The PDK used here is IHP SG13G2 with a modified .lib file: the timing, capacitance and power values were changed, while the .lef, .gds and wire RC files are unchanged. All results below are for the modified .lib, and differ from what the original PDK gives.

### src/rtl/imm_extract_if.sv
// rtl/imm_extract_if.sv - handshake bundle between instruction source, imm_extract and signext consumer
//
// Purpose: groups the upstream instruction handshake and the downstream
// decoded-immediate handshake of imm_extract.
// Signals:
//   in_valid / in_ready       upstream handshake (in_ready driven by imm_extract)
//   in_instr [31:0]           RV32I instruction word
//   in_pc    [DATA_WIDTH-1:0] PC of in_instr
//   out_valid / out_ready     downstream handshake (out_ready driven by consumer)
//   out_unextended_data       packed immediate, right-aligned, zero above field
//   out_sx_op [2:0]           extension selector for signext
//   out_pc                    PC carried with the result
//   out_illegal               unrecognised opcode flag
// Modports: master = instruction source / consumer side, slave = imm_extract.

interface imm_extract_if #(
    parameter int DATA_WIDTH = 32
);
    logic                  in_valid;
    logic                  in_ready;
    logic [31:0]           in_instr;
    logic [DATA_WIDTH-1:0] in_pc;
    logic                  out_valid;
    logic                  out_ready;
    logic [DATA_WIDTH-1:0] out_unextended_data;
    logic [2:0]            out_sx_op;
    logic [DATA_WIDTH-1:0] out_pc;
    logic                  out_illegal;

    modport master (
        output in_valid, in_instr, in_pc, out_ready,
        input  in_ready, out_valid, out_unextended_data, out_sx_op, out_pc, out_illegal
    );

    modport slave (
        input  in_valid, in_instr, in_pc, out_ready,
        output in_ready, out_valid, out_unextended_data, out_sx_op, out_pc, out_illegal
    );
endinterface

### src/rtl/imm_extract.sv
// rtl/imm_extract.sv - RV32I immediate extractor with output register and skid buffer
//
// Purpose: decodes the immediate field of an RV32I instruction into a
// right-aligned, zero-padded value plus the sign-extension selector for the
// downstream signext block. One cycle of latency, full throughput, and a
// registered in_ready backed by one skid entry.
// Ports:
//   clk    single clock, all state updates on rising edge
//   rst_n  synchronous active-low reset
//   flush  synchronous pipeline kill (drops all held and incoming entries)
//   bus    imm_extract_if.slave handshake bundle

module imm_extract #(
    parameter int DATA_WIDTH = 32
) (
    input  logic          clk,
    input  logic          rst_n,
    input  logic          flush,
    imm_extract_if.slave  bus
);

    generate
        if (DATA_WIDTH < 32) begin : g_width_check
            $error("imm_extract: DATA_WIDTH must be >= 32");
        end
    endgenerate

    localparam logic [2:0] SX_1100 = 3'd0;
    localparam logic [2:0] SX_1300 = 3'd1;
    localparam logic [2:0] SX_2100 = 3'd2;
    localparam logic [2:0] SX_PASS = 3'd3;

    localparam logic [6:0] OPC_LOAD   = 7'b0000011;
    localparam logic [6:0] OPC_OP_IMM = 7'b0010011;
    localparam logic [6:0] OPC_JALR   = 7'b1100111;
    localparam logic [6:0] OPC_STORE  = 7'b0100011;
    localparam logic [6:0] OPC_BRANCH = 7'b1100011;
    localparam logic [6:0] OPC_JAL    = 7'b1101111;
    localparam logic [6:0] OPC_LUI    = 7'b0110111;
    localparam logic [6:0] OPC_AUIPC  = 7'b0010111;
    localparam logic [6:0] OPC_OP     = 7'b0110011;

    typedef enum logic [1:0] {
        EMPTY = 2'd0,
        ONE   = 2'd1,
        FULL  = 2'd2
    } state_t;

    state_t state, state_n;

    logic [31:0]           imm32;
    logic [DATA_WIDTH-1:0] dec_data;
    logic [2:0]            dec_sx;
    logic                  dec_ill;

    logic [DATA_WIDTH-1:0] out_data_q, out_pc_q, skid_data_q, skid_pc_q;
    logic [2:0]            out_sx_q, skid_sx_q;
    logic                  out_ill_q, skid_ill_q;
    logic                  in_ready_q;

    logic accept, xfer;
    logic load_out_in, load_out_skid, load_skid;

    // Immediate decode of the word currently on the input
    always_comb begin
        imm32   = 32'd0;
        dec_sx  = SX_PASS;
        dec_ill = 1'b0;
        case (bus.in_instr[6:0])
            OPC_LOAD, OPC_OP_IMM, OPC_JALR: begin
                imm32  = {20'd0, bus.in_instr[31:20]};
                dec_sx = SX_1100;
            end
            OPC_STORE: begin
                imm32  = {20'd0, bus.in_instr[31:25], bus.in_instr[11:7]};
                dec_sx = SX_1100;
            end
            OPC_BRANCH: begin
                imm32  = {19'd0, bus.in_instr[31], bus.in_instr[7],
                          bus.in_instr[30:25], bus.in_instr[11:8], 1'b0};
                dec_sx = SX_1300;
            end
            OPC_JAL: begin
                imm32  = {11'd0, bus.in_instr[31], bus.in_instr[19:12],
                          bus.in_instr[20], bus.in_instr[30:21], 1'b0};
                dec_sx = SX_2100;
            end
            OPC_LUI, OPC_AUIPC: begin
                imm32  = {bus.in_instr[31:12], 12'd0};
                dec_sx = SX_PASS;
            end
            OPC_OP: begin
                imm32  = 32'd0;
                dec_sx = SX_PASS;
            end
            default: begin
                dec_ill = 1'b1;
            end
        endcase
        dec_data = DATA_WIDTH'(imm32);
    end

    assign accept = bus.in_valid && in_ready_q;
    assign xfer   = (state != EMPTY) && bus.out_ready;

    always_ff @(posedge clk) begin
        if (!rst_n) begin
            state <= EMPTY;
        end else begin
            state <= state_n;
        end
    end

    always_comb begin
        state_n       = state;
        load_out_in   = 1'b0;
        load_out_skid = 1'b0;
        load_skid     = 1'b0;
        case (state)
            EMPTY: begin
                if (accept) begin
                    load_out_in = 1'b1;
                    state_n     = ONE;
                end
            end
            ONE: begin
                if (accept && !xfer) begin
                    load_skid = 1'b1;
                    state_n   = FULL;
                end else if (!accept && xfer) begin
                    state_n = EMPTY;
                end else if (accept && xfer) begin
                    load_out_in = 1'b1;
                end
            end
            FULL: begin
                if (xfer) begin
                    load_out_skid = 1'b1;
                    state_n       = ONE;
                end
            end
            default: state_n = EMPTY;
        endcase
        // Flush wins over everything; held entries are simply abandoned
        if (flush) begin
            state_n       = EMPTY;
            load_out_in   = 1'b0;
            load_out_skid = 1'b0;
            load_skid     = 1'b0;
        end
    end

    always_ff @(posedge clk) begin
        if (!rst_n) begin
            out_data_q  <= '0;
            out_pc_q    <= '0;
            out_sx_q    <= SX_PASS;
            out_ill_q   <= 1'b0;
            skid_data_q <= '0;
            skid_pc_q   <= '0;
            skid_sx_q   <= SX_PASS;
            skid_ill_q  <= 1'b0;
            in_ready_q  <= 1'b1;
        end else begin
            // Registered ready: looks at next state so no path from out_ready
            in_ready_q <= (state_n != FULL);
            if (load_out_in) begin
                out_data_q <= dec_data;
                out_pc_q   <= bus.in_pc;
                out_sx_q   <= dec_sx;
                out_ill_q  <= dec_ill;
            end else if (load_out_skid) begin
                out_data_q <= skid_data_q;
                out_pc_q   <= skid_pc_q;
                out_sx_q   <= skid_sx_q;
                out_ill_q  <= skid_ill_q;
            end
            if (load_skid) begin
                skid_data_q <= dec_data;
                skid_pc_q   <= bus.in_pc;
                skid_sx_q   <= dec_sx;
                skid_ill_q  <= dec_ill;
            end
        end
    end

    assign bus.in_ready            = in_ready_q;
    assign bus.out_valid           = (state != EMPTY);
    assign bus.out_unextended_data = out_data_q;
    assign bus.out_pc              = out_pc_q;
    assign bus.out_sx_op           = out_sx_q;
    assign bus.out_illegal         = out_ill_q;

endmodule

### src/flat_wrapper.sv
// flat-port wrapper written by rule: the top's interface ports become plain ports
module imm_extract_flat 
#(
    parameter int DATA_WIDTH = 32
)
  (clk, rst_n, flush, bus_in_valid, bus_in_instr, bus_in_pc, bus_out_ready, bus_in_ready, bus_out_valid, bus_out_unextended_data, bus_out_sx_op, bus_out_pc, bus_out_illegal);
  imm_extract_if #(.DATA_WIDTH(DATA_WIDTH)) bus_i ();
  input  logic clk;
  input  logic rst_n;
  input  logic flush;
  input wire logic [$bits(bus_i.in_valid)-1:0] bus_in_valid;
  input wire logic [$bits(bus_i.in_instr)-1:0] bus_in_instr;
  input wire logic [$bits(bus_i.in_pc)-1:0] bus_in_pc;
  input wire logic [$bits(bus_i.out_ready)-1:0] bus_out_ready;
  output wire logic [$bits(bus_i.in_ready)-1:0] bus_in_ready;
  output wire logic [$bits(bus_i.out_valid)-1:0] bus_out_valid;
  output wire logic [$bits(bus_i.out_unextended_data)-1:0] bus_out_unextended_data;
  output wire logic [$bits(bus_i.out_sx_op)-1:0] bus_out_sx_op;
  output wire logic [$bits(bus_i.out_pc)-1:0] bus_out_pc;
  output wire logic [$bits(bus_i.out_illegal)-1:0] bus_out_illegal;
  assign bus_i.in_valid = bus_in_valid;
  assign bus_i.in_instr = bus_in_instr;
  assign bus_i.in_pc = bus_in_pc;
  assign bus_i.out_ready = bus_out_ready;
  assign bus_in_ready = bus_i.in_ready;
  assign bus_out_valid = bus_i.out_valid;
  assign bus_out_unextended_data = bus_i.out_unextended_data;
  assign bus_out_sx_op = bus_i.out_sx_op;
  assign bus_out_pc = bus_i.out_pc;
  assign bus_out_illegal = bus_i.out_illegal;
  imm_extract #(.DATA_WIDTH(DATA_WIDTH)) u_core (.clk(clk), .rst_n(rst_n), .flush(flush), .bus(bus_i));
endmodule
### config.mk
export PLATFORM = ihp-sg13g2
export DESIGN_NAME = imm_extract_flat
export DESIGN_NICKNAME = d
export VERILOG_FILES = /design/src/rtl/imm_extract_if.sv /design/src/rtl/imm_extract.sv /design/src/flat_wrapper.sv
export SDC_FILE = /design/constraint.sdc
export NUM_CORES = 1
export LEC_CHECK = 0
export ABC_AREA = 1
export BUFFER_PORTS_ARGS = -buffer_cell sg13g2_buf_2
export CORE_UTILIZATION = 50
export DETAILED_ROUTE_END_ITERATION = 7
export GPL_TIMING_DRIVEN = 1
export LIB_FILES = /design/modified/sg13g2_stdcell_typ_1p20V_25C.lib
export PLACE_DENSITY_LB_ADDON = 0.3
export SKIP_CTS_REPAIR_TIMING = 1
export SLEW_MARGIN = 20
export SYNTH_ARGS = -nofsm -noshare
export SYNTH_HDL_FRONTEND = slang
export SYNTH_SLANG_ARGS = --single-unit
### constraint.sdc
create_clock -name clk -period 1.6 [get_ports clk]
set_input_delay 0.08 -clock clk [delete_from_list [all_inputs] [get_ports clk]]
set_output_delay 0.08 -clock clk [all_outputs]
set_load 0.005 [all_outputs]
### ihp-sg13g2_excerpts/config.mk
# Excerpt of ihp-sg13g2/config.mk
# The design's config.mk overrides what is set with ?=.
export DONT_USE_CELLS += \
sg13g2_lgcp_1 \
sg13g2_sighold \
sg13g2_slgcp_1 \
sg13g2_dfrbp_2
export MIN_ROUTING_LAYER    ?= Metal2
export MAX_ROUTING_LAYER    ?= Metal5
### ihp-sg13g2_excerpts/tech.lef
# Excerpt of ihp-sg13g2/lef/sg13g2_tech.lef
LAYER Metal1
  TYPE ROUTING ;
  DIRECTION HORIZONTAL ;
  PITCH 0.42 ;
  WIDTH 0.16 ;
END Metal1
LAYER Metal2
  TYPE ROUTING ;
  DIRECTION VERTICAL ;
  PITCH 0.48 ;
  WIDTH 0.20 ;
END Metal2
LAYER Metal3
  TYPE ROUTING ;
  DIRECTION HORIZONTAL ;
  PITCH 0.42 ;
  WIDTH 0.20 ;
END Metal3
LAYER Metal4
  TYPE ROUTING ;
  DIRECTION VERTICAL ;
  PITCH 0.48 ;
  WIDTH 0.20 ;
END Metal4
LAYER Metal5
  TYPE ROUTING ;
  DIRECTION HORIZONTAL ;
  PITCH 0.42 ;
  WIDTH 0.20 ;
END Metal5
# Excerpt of ihp-sg13g2/lef/sg13g2_stdcell.lef
SITE CoreSite
  CLASS CORE ;
  SIZE 0.48 BY 3.78 ;
END CoreSite
### ihp-sg13g2_excerpts/setRC.tcl
# Excerpt of ihp-sg13g2/setRC.tcl
# Resistance in kohm and capacitance in pF, per um of wire. Final timing uses extracted values instead.
set_layer_rc -layer Metal2 -resistance 2.53519E-03 -capacitance 1.69121E-04
set_layer_rc -layer Metal3 -resistance 1.54329E-03 -capacitance 1.82832E-04
set_layer_rc -layer Metal4 -resistance 6.31424E-04 -capacitance 1.66454E-04
set_layer_rc -layer Metal5 -resistance 6.84051E-04 -capacitance 8.57431E-05
set_wire_rc -signal -resistance 2.07259E-03 -capacitance 1.73072E-04
set_wire_rc -clock -resistance 2.48603E-03 -capacitance 1.44812E-04
### ihp-sg13g2_excerpts/modified/cells.lib
/* modified .lib (not the original values) */
/* An excerpt, not the whole library; the values are the modified ones that the flow read. Cells:
   for some kinds of gate, the type with the most instances after synthesis of the first run. It
   also covers part of the worst setup path after layout of the first run. Some of that path's arcs
   have their delay table, with only the index points near the path's slews and loads. The other
   tables are samples, cut to their first index points. Other cells, attributes and tables are
   omitted. */
/* /design/modified/sg13g2_stdcell_typ_1p20V_25C.lib (modified) */
library (sg13g2_stdcell_typ_1p20V_25C) {
  delay_model : table_lookup;
  capacitive_load_unit (1,pf);
  leakage_power_unit : "1pW";
  time_unit : "1ns";
  voltage_unit : "1V";
  nom_voltage : 1.2;
  power_lut_template (POWER_7x7ds1) {
    variable_1 : input_transition_time;
    variable_2 : total_output_net_capacitance;
  }
  lu_table_template (TIMING_DELAY_7x7ds1) {
    variable_1 : input_net_transition;
    variable_2 : total_output_net_capacitance;
  }
  power_lut_template (passive_POWER_7x1ds1) {
    variable_1 : input_transition_time;
  }
  cell (sg13g2_a21oi_1) {
    area : 9.072;
    cell_leakage_power : 87.0025;
    pin (Y) {
      direction : "output";
      function : "!((A1*A2)+B1)";
      timing () {
        related_pin : "A1";
        timing_sense : negative_unate;
        timing_type : combinational;
        cell_rise (TIMING_DELAY_7x7ds1) {
          index_1 ("0.0966, 0.174");
          index_2 ("0.001, 0.0234");
          values ( \
            "0.0726478, 0.211162", \
            "0.0867366, 0.238452" \
          );
        }
      }
      internal_power () {
        related_pin : "B1";
        rise_power (POWER_7x7ds1) {
          index_1 ("0.0186, 0.0966, 0.174");
          index_2 ("0.001, 0.0234");
          values ( \
            "0.0020284, 0.00243311", \
            "0.00197463, 0.00220801", \
            "0.00211392, 0.00213877" \
          );
        }
      }
    }
    pin (A1) {
      direction : "input";
      capacitance : 0.00403865;
    }
    pin (A2) {
      direction : "input";
      capacitance : 0.00408632;
    }
    pin (B1) {
      direction : "input";
      capacitance : 0.00385691;
    }
  }
  cell (sg13g2_and2_1) {
    area : 9.072;
    cell_leakage_power : 67.4289;
    pin (X) {
      direction : "output";
      function : "(A*B)";
      timing () {
        related_pin : "A";
        timing_sense : positive_unate;
        timing_type : combinational;
        cell_rise (TIMING_DELAY_7x7ds1) {
          index_1 ("0.0186, 0.0966");
          index_2 ("0.001, 0.0234");
          values ( \
            "0.0576788, 0.117521", \
            "0.0856839, 0.146373" \
          );
        }
      }
    }
    pin (A) {
      direction : "input";
      capacitance : 0.00287309;
    }
    pin (B) {
      direction : "input";
      capacitance : 0.00286582;
    }
  }
  cell (sg13g2_buf_1) {
    area : 7.2576;
    pin (X) {
      direction : "output";
      function : "A";
      timing () {
        related_pin : "A";
        timing_sense : positive_unate;
        timing_type : combinational;
        cell_rise (TIMING_DELAY_7x7ds1) {
          index_1 ("0.0186, 0.0966, 0.174");
          index_2 ("0.001, 0.0234, 0.039, 0.0648");
          values ( \
            "0.0636172, 0.147603, 0.20338, 0.295448", \
            "0.106207, 0.191012, 0.24688, 0.338803", \
            "0.132849, 0.218597, 0.274359, 0.366437" \
          );
        }
      }
    }
    pin (A) {
      direction : "input";
      capacitance : 0.00291977;
    }
  }
  cell (sg13g2_buf_2) {
    area : 9.072;
    cell_leakage_power : 116.189;
    pin (X) {
      direction : "output";
      function : "A";
    }
    pin (A) {
      direction : "input";
      capacitance : 0.00337885;
    }
  }
  cell (sg13g2_dfrbpq_1) {
    area : 48.9888;
    cell_leakage_power : 224.627;
    pin (Q) {
      direction : "output";
      function : "IQ";
      timing () {
        related_pin : "CLK";
        timing_sense : non_unate;
        timing_type : rising_edge;
        cell_fall (TIMING_DELAY_7x7ds1) {
          index_1 ("0.0186, 0.0966");
          index_2 ("0.001, 0.0234");
          values ( \
            "0.148114, 0.200753", \
            "0.184218, 0.236979" \
          );
        }
      }
    }
    pin (CLK) {
      direction : "input";
      capacitance : 0.0034344;
      internal_power () {
        rise_power (passive_POWER_7x1ds1) {
          index_1 ("0.0186, 0.0966, 0.174");
          values ( \
            "0.00784323, 0.00756895, 0.0075877" \
          );
        }
      }
    }
    pin (D) {
      direction : "input";
      capacitance : 0.00176033;
    }
    pin (RESET_B) {
      direction : "input";
      capacitance : 0.00630746;
    }
    ff (IQ,IQN) {
      clear : "RESET_B'";
      clocked_on : "CLK";
      next_state : "D";
    }
  }
  cell (sg13g2_inv_1) {
    area : 5.4432;
    cell_leakage_power : 30.2415;
    pin (Y) {
      direction : "output";
      function : "!(A)";
      timing () {
        related_pin : "A";
        timing_sense : negative_unate;
        timing_type : combinational;
        cell_rise (TIMING_DELAY_7x7ds1) {
          index_1 ("0.0186, 0.0966");
          index_2 ("0.001, 0.0234, 0.039");
          values ( \
            "0.0257059, 0.106121, 0.160171", \
            "0.0497917, 0.159224, 0.215427" \
          );
        }
      }
    }
    pin (A) {
      direction : "input";
      capacitance : 0.0030395;
    }
  }
  cell (sg13g2_nand2_1) {
    area : 7.2576;
    cell_leakage_power : 37.373;
    pin (Y) {
      direction : "output";
      function : "!(A*B)";
      internal_power () {
        related_pin : "B";
        rise_power (POWER_7x7ds1) {
          index_1 ("0.0186, 0.0966, 0.174");
          index_2 ("0.001, 0.0234, 0.039");
          values ( \
            "0.00101662, 0.00109351, 0.00108065", \
            "0.000937114, 0.00102257, 0.00102527", \
            "0.000997746, 0.000990427, 0.00100977" \
          );
        }
      }
    }
    pin (A) {
      direction : "input";
      capacitance : 0.00277049;
    }
    pin (B) {
      direction : "input";
      capacitance : 0.002859;
    }
  }
  cell (sg13g2_nand3_1) {
    area : 9.072;
    pin (Y) {
      direction : "output";
      function : "!(A*B*C)";
      timing () {
        related_pin : "B";
        timing_sense : negative_unate;
        timing_type : combinational;
        cell_fall (TIMING_DELAY_7x7ds1) {
          index_1 ("0.0966, 0.174");
          index_2 ("0.001, 0.0234");
          values ( \
            "0.0983331, 0.276601", \
            "0.119582, 0.315718" \
          );
        }
      }
    }
    pin (A) {
      direction : "input";
      capacitance : 0.00276458;
    }
    pin (B) {
      direction : "input";
      capacitance : 0.00288911;
    }
    pin (C) {
      direction : "input";
      capacitance : 0.00286;
    }
  }
  cell (sg13g2_nor2_1) {
    area : 7.2576;
    cell_leakage_power : 43.1202;
    pin (Y) {
      direction : "output";
      function : "!(A+B)";
      timing () {
        related_pin : "A";
        timing_sense : negative_unate;
        timing_type : combinational;
        cell_rise (TIMING_DELAY_7x7ds1) {
          index_1 ("0.0186, 0.0966");
          index_2 ("0.001, 0.0234");
          values ( \
            "0.0536933, 0.221334", \
            "0.0839816, 0.261171" \
          );
        }
      }
    }
    pin (A) {
      direction : "input";
      capacitance : 0.00316231;
    }
    pin (B) {
      direction : "input";
      capacitance : 0.00303582;
    }
  }
  cell (sg13g2_o21ai_1) {
    area : 9.072;
    cell_leakage_power : 72.1848;
    pin (Y) {
      direction : "output";
      function : "!((A1+A2)*B1)";
      timing () {
        related_pin : "A1";
        timing_sense : negative_unate;
        timing_type : combinational;
        cell_rise (TIMING_DELAY_7x7ds1) {
          index_1 ("0.0186, 0.0966, 0.174");
          index_2 ("0.001, 0.0234, 0.039");
          values ( \
            "0.107615, 0.360039, 0.532884", \
            "0.153511, 0.412212, 0.585512", \
            "0.183353, 0.456862, 0.630796" \
          );
        }
      }
    }
    pin (A1) {
      direction : "input";
      capacitance : 0.00475389;
    }
    pin (A2) {
      direction : "input";
      capacitance : 0.00471025;
    }
    pin (B1) {
      direction : "input";
      capacitance : 0.00452558;
    }
  }
  cell (sg13g2_tiehi) {
    area : 7.2576;
    cell_leakage_power : 33.6783;
    pin (L_HI) {
      direction : "output";
      function : "1";
    }
  }
}
Results with the modified .lib:
Word level (Yosys, flattened, before mapping)
Index checks and enable logic that the tools add are counted.
- eq/ne operators: 12
- muxes and demuxes: 29
- reduce and logical (&&, ||, !) cells: 14
- operators with widths (kind ; count):
    32-bit case mux with 5 select lines ; 1
    32-bit 2-to-1 mux ; 4
    7-bit by 6-bit == test with 1-bit output (second input constant) ; 3
    7-bit == test (second input constant) ; 3
    7-bit by 5-bit == test with 1-bit output (second input constant) ; 2
    1-bit 2-to-1 mux ; 14
    2-bit case mux with 3 select lines ; 2
    2-bit 2-to-1 mux ; 5
    9-bit OR reduction ; 1
    7-bit by 2-bit == test with 1-bit output (second input constant) ; 1
    3-bit 2-to-1 mux ; 2
    1-bit logical AND ; 5
    2-bit nonzero test ; 2
    4-bit OR reduction ; 1
    3-bit OR reduction ; 1
    2-bit by 1-bit == test with 1-bit output (second input constant) ; 1
    2-bit == test (second input constant) ; 1
    1-bit zero test ; 2
    2-bit zero test ; 1
    2-bit inequality test (second input constant) ; 1
    1-bit case mux with 2 select lines ; 1
    2-bit OR reduction ; 1
- bits in registers: 139
- output and inout port bits: 70

Depth between registers and ports, before layout
Gate-level depths: netlist of the first run.
- depth after elaboration: 9
- mapped depth: 10

Least setup slack after synthesis of the first run
No wires, ideal clock.
- path kind: reg2reg
- start point: reg u_core.state[1]
- end point: reg u_core.out_data_q[10], in the netlist u_core.bus.out_unextended_data[10]
- setup time: 125 ps
- arrival: 1102 ps
- required time: 1475 ps
- setup slack: 372 ps
- cell stages (with the launch flop): 10
- path buffers: 3
- cells stage by stage: dfrbpq_1 > nor2_2 > nor2b_2 > nand2b_2 > buf_8 > inv_4 > buf_8 > buf_2 > nand3_1 > a21oi_1
- cells in the longest elaborated chain, start to end: 9
- elaborated cells between the ends (all ways): 19
- classes of those cells: eq/ne: 2; mux: 9; reduce/logical: 8
- RTL lines (element ; RTL line ; source):
    from (decl) ; imm_extract.sv:49 ; state_t state, state_n;
    from (signal assigned) ; imm_extract.sv:110 ; state <= state_n;
    2-bit nonzero test ; imm_extract.sv:104 ; assign xfer = (state != EMPTY) && bus.out_ready;
    1-bit logical AND ; imm_extract.sv:104 ;
    1-bit logical AND ; imm_extract.sv:132 ; end else if (accept && xfer) begin
    1-bit 2-to-1 mux ; imm_extract.sv:132 ;
    1-bit 2-to-1 mux ; imm_extract.sv:130 ; end else if (!accept && xfer) begin
    1-bit 2-to-1 mux ; imm_extract.sv:127 ; if (accept && !xfer) begin
    1-bit case mux with 2 select lines ; imm_extract.sv:119 ; case (state)
    1-bit 2-to-1 mux ; imm_extract.sv:145 ; if (flush) begin
    32-bit 2-to-1 mux / 2-bit nonzero test (equally long branches) ; - ;
    to (signal assigned) ; imm_extract.sv:168 ; out_data_q <= dec_data;
    to (signal assigned) ; imm_extract.sv:173 ; out_data_q <= skid_data_q;
    to (decl) ; imm_extract.sv:56 ; logic [DATA_WIDTH-1:0] out_data_q, out_pc_q, skid_data_q, skid_pc_q;
Several ways; a longest one is shown, not always the timed one.
A chain may end at the register's enable or synchronous reset.

Final worst setup path of the first run
- start point: reg u_core.state[0]
- end point: reg u_core.out_pc_q[1], in the netlist u_core.bus.out_pc[1]
- cells in the longest elaborated chain, start to end: 9
- elaborated cells between the ends (all ways): 19
- classes of those cells: eq/ne: 2; mux: 9; reduce/logical: 8
- RTL lines (element ; RTL line ; source):
    2-bit nonzero test ; imm_extract.sv:104 ;
    1-bit logical AND ; imm_extract.sv:104 ;
    1-bit logical AND ; imm_extract.sv:132 ;
    1-bit 2-to-1 mux ; imm_extract.sv:132 ;
    1-bit 2-to-1 mux ; imm_extract.sv:130 ;
    1-bit 2-to-1 mux ; imm_extract.sv:127 ;
    1-bit case mux with 2 select lines ; imm_extract.sv:119 ;
    1-bit 2-to-1 mux ; imm_extract.sv:145 ;
    32-bit 2-to-1 mux / 2-bit nonzero test (equally long branches) ; - ;
    to (signal assigned) ; imm_extract.sv:169 ; out_pc_q <= bus.in_pc;
    to (signal assigned) ; imm_extract.sv:174 ; out_pc_q <= skid_pc_q;
    to (decl) ; imm_extract.sv:56 ;
Several ways; a longest one is shown, not always the timed one.

The excerpt's cells in the synthesized netlist of the first run
- cells by type (library cell ; count ; total area (µm²)):
    a21oi_1 ; 139 ; 1261.0
    dfrbpq_1 ; 137 ; 6711.5
    nand2_1 ; 96 ; 696.7
    o21ai_1 ; 68 ; 616.9
    nand3_1 ; 48 ; 435.5
    inv_1 ; 43 ; 234.1
    buf_2 ; 28 ; 254.0
    buf_1 ; 22 ; 159.7
    nor2_1 ; 10 ; 72.6
    and2_1 ; 5 ; 45.4
    tiehi ; 1 ; 7.3
    other types (18) ; 135 ; 1507.2
    total ; 732 ; 12001.7

Worst setup path after layout of the first run, arc by arc
Extracted parasitics: loads include the wires, and delays are computed at the effective capacitance, not at the whole load.
- path kind: reg2reg
- launch clock arrival: 0.5420 ns
- arcs (library cell ; arc ; edge in and out ; input wire delay (ns) ; slew at the input (ns) ; fanout ; output load (pF) ; arc delay (ns)):
    dfrbpq_1 ; CLK->Q ; rise->fall ; 0.0000 ; 0.0322 ; 2 ; 0.0074 ; 0.1695
    nor2_1 ; A->Y ; fall->rise ; 0.0000 ; 0.0306 ; 2 ; 0.0082 ; 0.1131
    nand3_1 ; B->Y ; rise->fall ; 0.0000 ; 0.1137 ; 2 ; 0.0134 ; 0.2038
    buf_1 ; A->X ; fall->fall ; 0.0000 ; 0.1687 ; 1 ; 0.0078 ; 0.1557
    nand2_2 ; B->Y ; fall->rise ; 0.0001 ; 0.0480 ; 2 ; 0.0113 ; 0.0620
    buf_1 ; A->X ; rise->rise ; 0.0001 ; 0.0632 ; 6 ; 0.0317 ; 0.2020
    buf_2 ; A->X ; rise->rise ; 0.0005 ; 0.1728 ; 8 ; 0.0390 ; 0.2269
    nand3_1 ; B->Y ; rise->fall ; 0.0009 ; 0.1161 ; 1 ; 0.0074 ; 0.1555
    a21oi_1 ; A1->Y ; fall->rise ; 0.0001 ; 0.1121 ; 1 ; 0.0038 ; 0.0929
- arrival: 1.9252 ns
- required time: 2.0179 ns
- setup slack: 0.0927 ns

Results with the modified .lib:
==> results list, run 1 <==
- Total vias in the final route: 6,154
- Final layout net count: 1,231
- After clock tree synthesis, the clock-pin slew on the worst setup and hold paths is approximately 30 ps.
- Of the total power, the share spent switching nets is 24.6%.
- Final hold viol count: 0
* Upper clock frequency limit: 663 MHz
- Across the placement rows, the number of tap cells is 0.
* Die span in x: 190 um
* Share of synthesized area occupied by flip-flops and latches: 55.9%
- Detailed Routing Iterations Pass 1: 5
* DRC violation count after routing: 0
- At the worst endpoint, the required time is between 2000 and 2500 ps.
* Total routed wirelength: 27,200 um
* Vias in the first global route: approximately 6.2k
- After layout, the minimum clock period comes to about 1500 ps.
* Post-synthesis xor/xnor area fraction: 0%
- Post-route non-filler standard cell count: 1,169
- Synth top area share: between 50% and 60%
* Flop and latch count out of synthesis: between 100 and 150
* Worst rel slew slack: 88.6%
- For this run the aggregate overflow at the end of global routing stands at 0.
* Post-synthesis mux area share: 0%
* Data arrival time of the critical path: 1930 ps
- Clk root buf: buf_8
- After synthesis, the largest family of logic cells by area is compound AO/OA/AOI/OAI gates.
- During placement, the flow inserted port buffers numbering 137.
* Element type at the critical path end: flip-flop
* # placed instances: 1,046
- At the pin with the least slew margin, the transition time is approximately 280 ps.
- Top post-synthesis cells by area: dfrbpq_1 56%, a21oi_1 11%, nand2_1 5.8%
- Overall power consumption after layout is estimated at 7.49 mW.
- Post-route ant nets: 0
- Final worst-path cycle share: 94.2%
- Count of unique library cells instantiated by Yosys: 29
* Clock network latency to the later pin of the worst-skew pair: 550 ps
- Buffers from clock root to sink, at most: 3
- Post-Syn Instances: 732
- First-pass GRT wire length: 40,000 um
* Setup skew after layout: 8.83 ps
- Average routed wire per standard cell: about 23 um
* Max-capacitance violation count: 0
- At the placement stage, the worst setup path has a slack of 44.5 ps.
* Max H-tree Level: 5
* CTS tree: done
- Initial Utilization: 51.4%
- Fraction of the mapped netlist area in simple logic gates: around 17%
- The number of max-fanout violations in the final report came to 1.
- Synthesis Warnings: 1
* Violations in the final reports: max-fanout violations
- The mapped netlist covers approximately 0.012 mm^2.
* Core occupancy in the finished layout: 73.5%
- Internal: 5.65 mW
- Count of inserted antenna diode cells: 0
- The filler cells instantiated in the layout total 1,072.
- Total GRT Usage: just under 10%
- Synthesized-area fraction occupied by ao, oa, aoi and oai cells: 19.4%
- Leakage component of the power: 297 nW
* Worst hold-check slack: between 40 and 50 ps
- Area growth from synthesis to final layout: 43.0%
- Height of the die: 190 um
- Sum Neg Setup Slack: 0 ps
* Core Box Area: 0.0234 mm^2
- For this design the total switching power over the nets is 1.85 mW.
- CTS saw 137 sinks.
- The largest total area in the synthesized netlist belongs to dfrbpq_1.
- In the routed layout, each cell is associated on average with a via count of around 5.3.
- Flop pwr share: 45.2%
- In this run the cell area measured after placement is 0.0145 mm^2.
- The run finished, with violations left.
- Mean Syn Cell Area: 16.4 um^2
- Counting the buffers created by CTS gives 49.
- Count of pins over their slew limit: 0
- Critical-path maximum fanout: 8
- The detailed router finished its first iteration with 281 violations.
* Worst setup path class: flip-flop to flip-flop
- Placer's final routability congestion estimate: ~0.52
- Comb power frac: between 6 and 7%
- Initial antenna violation count: 0
- Share of cells above drive strength 1: 21.7%
- Setup violations remaining at the end of the flow were counted as 0.
* Total power divided by cell area: 436 mW/mm^2
- Hold crit path type: input pin to flip-flop
* Number of placement rows: 40
- Of the total power, the clock network draws 48.1%.
- Entering global routing, the biggest net connects 17 pins.
- Once detailed placement completed, the half-perimeter wirelength came to a little under 20,000 um.
* Worst IR drop on VDD: 8.97 mV
- Die outline area: around 0.036 mm^2
- I/O pin total: 139
- Post-route design area: between 0.015 and 0.02 mm^2
* Final setup slack of the worst path: approximately 93 ps
* Critical path launch point type: flip-flop
==> layout make-up <==
type                            instances  area [um^2]  area share [%]
Clock buffer                           58         1590            9.24
Inverter                               48          274            1.60
Sequential cell                       137         6710            39.1
Timing Repair Buffer                  304         3230            18.8
Tie cell                              138         1000            5.83
Multi-Input combinational cell        484         4370            25.4
==> cells by family (layout without fill, tap and decap cells) <==
family / Yosys count / after routing
other cells: 2 / 138
compound gates: 242 / 242
flops: 137 / 137
buf+inv: 109 / 410
simple gates: 242 / 242
==> power groups by stage <==
stage	Combinational [mW]	Clock (mW)	Sequential, mW
after detailed placement	0.413	0	3.42
after floorplan	0.239	0	3.42
final	0.498	3.61	3.39
after CTS	0.416	3.62	3.39
after global routing	0.557	3.80	3.39
after global placement	0.407	0	3.42
==> routing by layer <==
layer / vias to the layer above / routed length, um / global-route usage, %
Metal3: 130 / 11000 / 14.9
Metal5: - / 0 / 0
Metal4: 0 / 635 / 0.198
Metal2: 2694 / 15600 / 24.5
Metal1: 3330 / - / -
==> flip-flops by register name, indices dropped and copies added (netlist names) <==
name and cells:
u_core.skid_data_q 32, u_core.bus.out_illegal 1, u_core.skid_ill_q 1, u_core.bus.out_pc 32, u_core.bus.out_sx_op 2, u_core.skid_sx_q 2
u_core.skid_pc_q 32, u_core.state 2, u_core.bus.out_unextended_data 32, u_core.bus.in_ready 1
==> path summary, 6_finish.rpt <==
path / start / endpoint / slack, ps / cells past startpoint
min: bus_in_instr[3] / u_core.skid_data_q[29]$_SDFFE_PN0P_ / 40 / 5
min reg2reg: u_core.skid_pc_q[8]$_SDFFE_PN0P_ / u_core.skid_pc_q[8]$_SDFFE_PN0P_ / 300 / 2
max: u_core.state[0]$_SDFF_PN0_ / u_core.bus.out_pc[1]$_SDFFE_PN0P_ / 90 / 8
max reg2reg: u_core.state[0]$_SDFF_PN0_ / u_core.bus.out_pc[1]$_SDFFE_PN0P_ / 90 / 8
==> critical path: stages (launching register included) <==
cell and delay [ps]:
dfrbpq_1 170, nor2_1 110, nand3_1 200, buf_1 160
nand2_2 60, buf_1 200, buf_2 230, nand3_1 160
a21oi_1 90
==> synthesized netlist by cell type, drive strengths merged <==
library cell,number
a21oi,139
dfrbpq,137
tiehi,1
a221oi,17
nor3,1
nand2,98
a21o,2
nor2b,2
and2,5
nor2,12
buf,61
tielo,1
and3,2
o21ai,68
a22oi,16
nand3,48
inv,48
nand2b,72
nand3b,2
==> layout by cell type (no fill, tap or decap) <==
master,netlist,layout
a21o_1,2,2
a21oi_1,139,139
a221oi_1,17,17
a22oi_1,16,16
and2_1,5,5
and3_1,1,1
and3_2,1,1
buf_1,22,58
buf_16,0,16
buf_2,28,180
buf_4,4,6
buf_8,7,39
dfrbpq_1,137,137
dlygate4sd3_1,0,63
inv_1,43,43
inv_2,4,4
inv_4,1,1
nand2_1,96,96
nand2_2,2,2
nand2b_1,71,71
nand2b_2,1,1
nand3_1,48,48
nand3b_1,2,2
nor2_1,10,10
nor2_2,2,2
nor2b_1,1,1
nor2b_2,1,1
nor3_2,1,1
o21ai_1,68,68
tiehi,1,137
tielo,1,1
(Power assumes the default switching activity.)
==> inputs of run 2 (changes only) <==
--- a/config.mk
+++ b/config.mk
@@ -10,6 +10,7 @@
 export CORE_UTILIZATION = 50
 export DETAILED_ROUTE_END_ITERATION = 7
 export GPL_TIMING_DRIVEN = 1
+export HOLD_SLACK_MARGIN = 0.15
 export LIB_FILES = /design/modified/sg13g2_stdcell_typ_1p20V_25C.lib
 export PLACE_DENSITY_LB_ADDON = 0.3
 export SKIP_CTS_REPAIR_TIMING = 1
Results with the modified .lib:
==> results list, run 2 (synthesized netlist as in run 1, its figures left out) <==
- The deepest level of the CTS H-tree was 5 (unchanged).
- Total power divided by cell area: 431 mW/mm^2 (was 436 mW/mm^2)
* Pin count of the biggest net entering global routing: 17 (unchanged)
- The part of the total power dissipated in the clock network came to 48.0% (was 48.1%).
* Data arrival time of the critical path: 1980 ps (was 1930 ps)
- The clock tree skew after final layout was 7.69 ps (was 8.83 ps).
* # placed instances: 1,046 (unchanged)
- Die outline area: 0.0361 mm^2 (unchanged)
* Max-capacitance violation count: 0 (unchanged)
- Clk root buf: buf_8 (unchanged)
- Most common cell after layout, fill and taps aside: buf_2 (unchanged)
* Total GRT Usage: 9.62% (unchanged)
- Buffers from clock root to sink, at most: 3 (unchanged)
- The critical path startpoint category was an input pin (was flip-flop).
* Placed Instance Area: 0.0145 mm^2 (unchanged)
- Share of cells above drive strength 1: 21.5% (was 21.7%)
- Post-route ant nets: 0 (unchanged)
- The final period utilization is 98.8% (was 94.2%).
- Number of DRC markers in iteration 0: 308 (was 281)
* Average via count per standard cell: 5.31 (was 5.26)
- Global-route congestion overflow total: 0 (unchanged)
- The maximum net fanout on the critical path is 6 (was 8).
- Switching Fraction: 24.6% (about the same)
- The die width is 190 um (unchanged).
- Result of the run: complete, but fails checks (unchanged)
* Number of tapcells: 0 (unchanged)
* CTS tree: done (unchanged)
* I/O pin total: 139 (unchanged)
- Clock period minus final worst setup slack: 1580 ps (was 1510 ps)
- Pins over their fanout limit: 1 (unchanged)
- Final layout net count: 1,243 (was 1,231)
* Worst setup path class: input pin to flip-flop (was flip-flop to flip-flop)
* Violations in the final reports: max-fanout violations (unchanged)
- Final-report setup violation count: 0 (unchanged)
- The initial antenna violation count is 0 (unchanged).
* Leakage component of the power: 294 nW (was 297 nW)
- The total number of placement rows came to 40 (unchanged).
- Average routed wire per standard cell: 23.4 um (was 23.3 um)
* Core Box Area: 0.0234 mm^2 (unchanged)
* Slew of the pin with the lowest slew margin: 280 ps (was 285 ps)
- Element type at the critical path end: flip-flop (unchanged)
* Placer's final routability congestion estimate: 0.522 (unchanged)
- Comb power frac: 6.8% (was 6.7%)
- The max-slew violation count came to 0 (unchanged).
* Clock-pin slew on the worst setup and hold paths: 30 ps (about the same)
- The number of detailed-routing iterations run before antenna repair came to 5 (unchanged).
- The overall routed net length is 27,700 um (was 27,200 um).
- First-pass GRT wire length: 40,000 um (unchanged)
- The final routed DRC violation total was 0 (unchanged).
- The final hold violation count came to 0 (unchanged).
- Worst IR drop on VDD: 8.99 mV (was 8.97 mV)
* Total net switching power: 1.84 mW (was 1.85 mW)
- Port Buffer Count: 137 (unchanged)
* Upper clock frequency limit: 633 MHz (was 663 MHz)
- Vias in the first global route: 6,215 (unchanged)
- The relative slew slack is 88.8% (was 88.6%).
- Flop pwr share: 45.2% (about the same)
- Clock network latency to the later pin of the worst-skew pair: 550 ps (about the same)
- The TritonCTS sink count was 137 (unchanged).
- Count of inserted antenna diode cells: 0 (unchanged)
- Most frequent cells in the layout: 180 x buf_2, 139 x a21oi_1, 137 x dfrbpq_1, 137 x tiehi, 96 x nand2_1 (unchanged)
- Total vias in the final route: 6,268 (was 6,154)
* Area growth from synthesis to final layout: 44.7% (was 43.0%)
- Height of the die: 190 um (unchanged)
- The initial standard-cell utilization of the core was 51.4% (unchanged).
* Post-route design area: 0.0174 mm^2 (was 0.0172 mm^2)
* Post-route non-filler standard cell count: 1,181 (was 1,169)
* Final HPWL from detailed placement: 19,600 um (unchanged)
* Internal: 5.65 mW (about the same)
- Hold crit path type: input pin to flip-flop (unchanged)
* Critical Path RT: 2000 ps (was 2020 ps)
- The number of buffers created by CTS came to 49 (unchanged).
[run 2: power groups by stage]
stage,logic [mW],clock network (mW),registers (mW)
2_1_floorplan,0.239,0,3.42
3_5_place_dp,0.413,0,3.42
3_3_place_gp,0.407,0,3.42
6_report,0.507,3.60,3.39
4_1_cts,0.416,3.62,3.39
5_1_grt,0.566,3.80,3.39
[run 2: layout make-up]
type	instances	area, um^2
sequential	137	6710
fill	1046	6010
multi-input combinational	484	4370
timing repair buffer	316	3430
clock buffer	58	1590
tie	138	1000
inverter	48	274
[run 2: critical path, stage by stage]
cell and delay [ps]:
buf_2 60, dlygate4sd3_1 480, and2_1 100, and3_1 100, nand2_1 170, nand2_2 180
nand2_1 100, dlygate4sd3_1 540, a221oi_1 160
[run 2: per-stage QoR]
step,power (mW),utilization [%],setup TNS (ps),hold WS [ps],worst slack [ps]
4_1_cts,7.43,68.8,0,-269,19.0
3_3_place_gp,3.83,62.0,0,284,63.7
3_5_place_dp,3.84,62.0,0,289,44.5
5_1_grt,7.76,74.3,-151,171,-50.3
2_1_floorplan,3.65,-,0,202,372
6_report,7.49,74.3,0,137,19.7
[run 2: final timing paths]
path                                                  startpoint                                              end  slack, ps  depth (start not counted)
worst max-delay path                             bus_in_instr[1]  u_core.bus.out_unextended_data[17]$_SDFFE_PN0P_         20                          9
worst min-delay path                             bus_in_instr[0]  u_core.bus.out_unextended_data[30]$_SDFFE_PN0P_        140                          6
worst min register to register  u_core.skid_pc_q[8]$_SDFFE_PN0P_                 u_core.skid_pc_q[8]$_SDFFE_PN0P_        300                          2
worst max register to register        u_core.state[0]$_SDFF_PN0_               u_core.bus.out_pc[20]$_SDFFE_PN0P_        100                          8
[run 2: metal layers]
layer	global-route usage, %	wire (um)
Metal2	24.5	15700
Metal3	14.9	11200
Metal4	0.198	778
Metal5	0	1
==> inputs of run 3 (changes only) <==
--- a/config.mk
+++ b/config.mk
@@ -7,8 +7,10 @@
 export LEC_CHECK = 0
 export ABC_AREA = 1
 export BUFFER_PORTS_ARGS = -buffer_cell sg13g2_buf_2
+export CORE_MARGIN = 20
 export CORE_UTILIZATION = 50
 export DETAILED_ROUTE_END_ITERATION = 7
+export GPL_ROUTABILITY_DRIVEN = 0
 export GPL_TIMING_DRIVEN = 1
 export HOLD_SLACK_MARGIN = 0.15
 export LIB_FILES = /design/modified/sg13g2_stdcell_typ_1p20V_25C.lib
==> constraint.sdc (replaced) <==
create_clock -name clk -period 1.6 [get_ports clk]
set_input_delay 0.16 -clock clk [delete_from_list [all_inputs] [get_ports clk]]
set_output_delay 0.16 -clock clk [all_outputs]
set_load 0.005 [all_outputs]
Results with the modified .lib:
==> results list, run 3 (synthesized netlist as in run 1, its figures left out) <==
- The number of buffers created by CTS came to 49 (unchanged).
* Vias in the first global route: 6,122 (was 6,215)
- The initial standard-cell utilization of the core was 51.4% (unchanged).
- Most common cell after layout, fill and taps aside: buf_2 (unchanged)
- Pwr Total: 7.50 mW (was 7.49 mW)
- Termination of the worst setup path: u_core.bus.out_unextended_data[28]$_SDFFE_PN0P_ (was u_core.bus.out_unextended_data[17]$_SDFFE_PN0P_)
- Total routed wirelength: 27,800 um (was 27,700 um)
- Max-capacitance violation count: 0 (unchanged)
- Reg2Reg Setup Slack: 10 ps (was 100 ps)
- The final period utilization was 101% (was 98.8%).
* Clock period minus final worst setup slack: 1620 ps (was 1580 ps)
- Switching Fraction: 24.6% (about the same)
* Hold crit path type: input pin to flip-flop (unchanged)
- Share of cells above drive strength 1: 21.8% (was 21.5%)
* Count of pins over their slew limit: 0 (unchanged)
- The internal power consumption is 5.65 mW (about the same).
- The cell type of the slowest stage on the worst timing path is dlygate4sd3_1 (unchanged).
- The maximum clock frequency is 619 MHz (was 633 MHz).
- The category of the most critical setup path is input pin to flip-flop (unchanged).
- Count of inserted antenna diode cells: 0 (unchanged)
- Pins over their fanout limit: 1 (unchanged)
- The number of detailed-routing iterations run before antenna repair is 4 (was 5).
- Port Buffer Count: 137 (unchanged)
- Number of DRC markers in iteration 0: 314 (was 308)
- Number of tapcells: 0 (unchanged)
- The required time reported for the critical path endpoint is 1990 ps (was 2000 ps).
* Area taken by flip-flops and latches: 0.00671 mm^2 (unchanged)
- I/O pin total: 139 (unchanged)
* Worst rel slew slack: 87.3% (was 88.8%)
* Final layout net count: 1,236 (was 1,243)
- The clock tree skew after final layout was 6.37 ps (was 7.69 ps).
- The vias after detailed routing was 6,317 (was 6,268).
* List of cells traversed by the critical path: dlygate4sd3_1, buf_2, nor2_1, nand3_1, buf_2, inv_2, buf_8, nand2_1, a221oi_1 (was buf_2, dlygate4sd3_1, and2_1, and3_1, nand2_1, nand2_2, nand2_1, dlygate4sd3_1, a221oi_1)
* Total net switching power: 1.84 mW (about the same)
- The endpoint of the most critical register-to-register path is u_core.bus.out_pc[5]$_SDFFE_PN0P_ (was u_core.bus.out_pc[20]$_SDFFE_PN0P_).
* DRC violation count after routing: 0 (unchanged)
* Height of the die: 195 um (was 190 um)
- Buffers from clock root to sink, at most: 3 (unchanged)
- Element type at the critical path end: flip-flop (unchanged)
- Result of the run: complete, but fails checks (unchanged).
- Total power divided by cell area: 432 mW/mm^2 (was 431 mW/mm^2)
- Reg2Reg Launch Point: u_core.state[1]$_SDFF_PN0_ (was u_core.state[0]$_SDFF_PN0_)
- The part of the total power dissipated in the clock network came to 48.0% (about the same).
- Post-placement setup slack: 14.3 ps (was 44.5 ps)
- The deepest level of the CTS H-tree was 5 (unchanged).
* Global-route congestion overflow total: 0 (unchanged)
- The total negative slack is -17.6 ps (was 0 ps).
- Die span in x: 195 um (was 190 um)
- The worst setup slack after layout was -16.6 ps (was 19.7 ps).
* Max stage delay on crit path: 480 ps (was 540 ps)
* Total GRT Usage: 9.04% (was 9.62%)
- The core footprint was 0.0234 mm^2 (unchanged).
- The initial antenna violation count came to 0 (unchanged).
* Critical path launch point type: input pin (unchanged)
* Number of fill cells in the layout: 1,025 (was 1,046)
* Timing startpoint of the critical path: flush (was bus_in_instr[1])
- Comb power frac: 6.8% (about the same)
- Clock network latency to the later pin of the worst-skew pair: 550 ps (about the same)
- Worst IR drop on VDD: 9.02 mV (was 8.99 mV)
* Data arrival time of the critical path: 2000 ps (was 1980 ps)
* Post-route non-filler standard cell count: 1,174 (was 1,181)
- Average via count per standard cell: 5.38 (was 5.31)
- Setup repair after global routing could not meet its margin everywhere.
* Area growth from synthesis to final layout: 44.6% (was 44.7%)
* Critical-path maximum fanout: 8 (was 6)
- The number of nets with antenna violations after routing was 0 (unchanged).
- Violations in the final reports: max-fanout violations, negative setup slack (was max-fanout violations).
- Leakage component of the power: 297 nW (was 294 nW)
- Clk root buf: buf_8 (unchanged)
* Area of the multi-input gates: 0.00437 mm^2 (about the same)
* Average routed wire per standard cell: 23.7 um (was 23.4 um)
- Final HPWL from detailed placement: 19,700 um (was 19,600 um)
* Most frequent cells in the layout: 169 x buf_2, 139 x a21oi_1, 137 x dfrbpq_1, 137 x tiehi, 95 x nand2_1 (was 180 x buf_2, 139 x a21oi_1, 137 x dfrbpq_1, 137 x tiehi, 96 x nand2_1)
* Clock-pin slew on the worst setup and hold paths: 40 ps (was 30 ps)
- The final-layout worst hold slack came to 145 ps (was 137 ps).
- Final hold viol count: 0 (unchanged)
- First-pass GRT wire length: 39,800 um (was 40,000 um)
- # placed instances: 1,045 (was 1,046)
- Final-report setup violation count: 2 (was 0)
- Pin count of the biggest net entering global routing: 17 (unchanged)
- Slew of the pin with the lowest slew margin: 319 ps (was 280 ps)
* Number of sinks driven by the clock tree: 137 (unchanged)
- Flop pwr share: 45.2% (about the same)
- The cell count of the worst reg-to-reg path came to 9 (was 8).
* CTS tree: done (unchanged)
* Die outline area: 0.0380 mm^2 (was 0.0361 mm^2)
* Worst path most repeated cell: buf_2
- Start point of the worst hold path: bus_in_instr[3] (was bus_in_instr[0])
- The total number of placement rows is 40 (unchanged).
-- run 3: cell count changes in the layout (fill, tap and decap cells not counted), sizes merged --
cell / before / now
buf: 299 / 303
dlygate4sd3: 75 / 64
-- run 3: per-stage QoR --
step                      utilization [%]  area, um^2
final                                74.2       17300
after global routing                 74.2       17300
after CTS                            69.3       16200
after detailed placement             62.6       14600
after global placement               62.6       14600
after floorplan                         -       13000
-- run 3: routing by layer --
metal   track usage (%)  routed length [um]  vias to the layer above  share of wire [%]
Metal5                0                   0                        -                  0
Metal4                0                1180                        0                4.2
Metal3             14.1               11300                      185                 41
Metal2             23.1               15300                     2796                 55
Metal1                -                   -                     3336                  -
-- run 3: area by class of cell --
type / count / share of cell area, %
inverter: 48 / 1.64
sequential: 137 / 38.7
tie: 138 / 5.77
timing repair buffer: 309 / 19.6
clock buffer: 58 / 9.14
multi-input combinational: 484 / 25.2
-- run 3: critical path: cells and delay by family --
family	cells	cell delay (ps)
AO/OA/AOI/OAI	1	210
buffers and inverters	5	1130
AND/OR/NAND/NOR	3	510
-- run 3: worst min path at each step --
stage	slack (ps)	endpoint	depth (start not counted)
4_1_cts	-180	u_core.skid_data_q[7]$_SDFFE_PN0P_	3
2_1_floorplan	280	u_core.skid_pc_q[0]$_SDFFE_PN0P_	2
3_3_place_gp	290	u_core.skid_pc_q[0]$_SDFFE_PN0P_	2
3_5_place_dp	290	u_core.skid_pc_q[26]$_SDFFE_PN0P_	2
6_report	150	u_core.skid_data_q[30]$_SDFFE_PN0P_	5
5_1_grt	170	u_core.skid_data_q[30]$_SDFFE_PN0P_	5
-- run 3: power by group through the flow --
stage	sequential [mW]	combinational (mW)	clock [mW]
finish	3.39	0.510	3.60
global route	3.39	0.570	3.81
CTS	3.39	0.424	3.64
detailed placement	3.42	0.420	0
global placement	3.42	0.413	0
floorplan	3.42	0.239	0
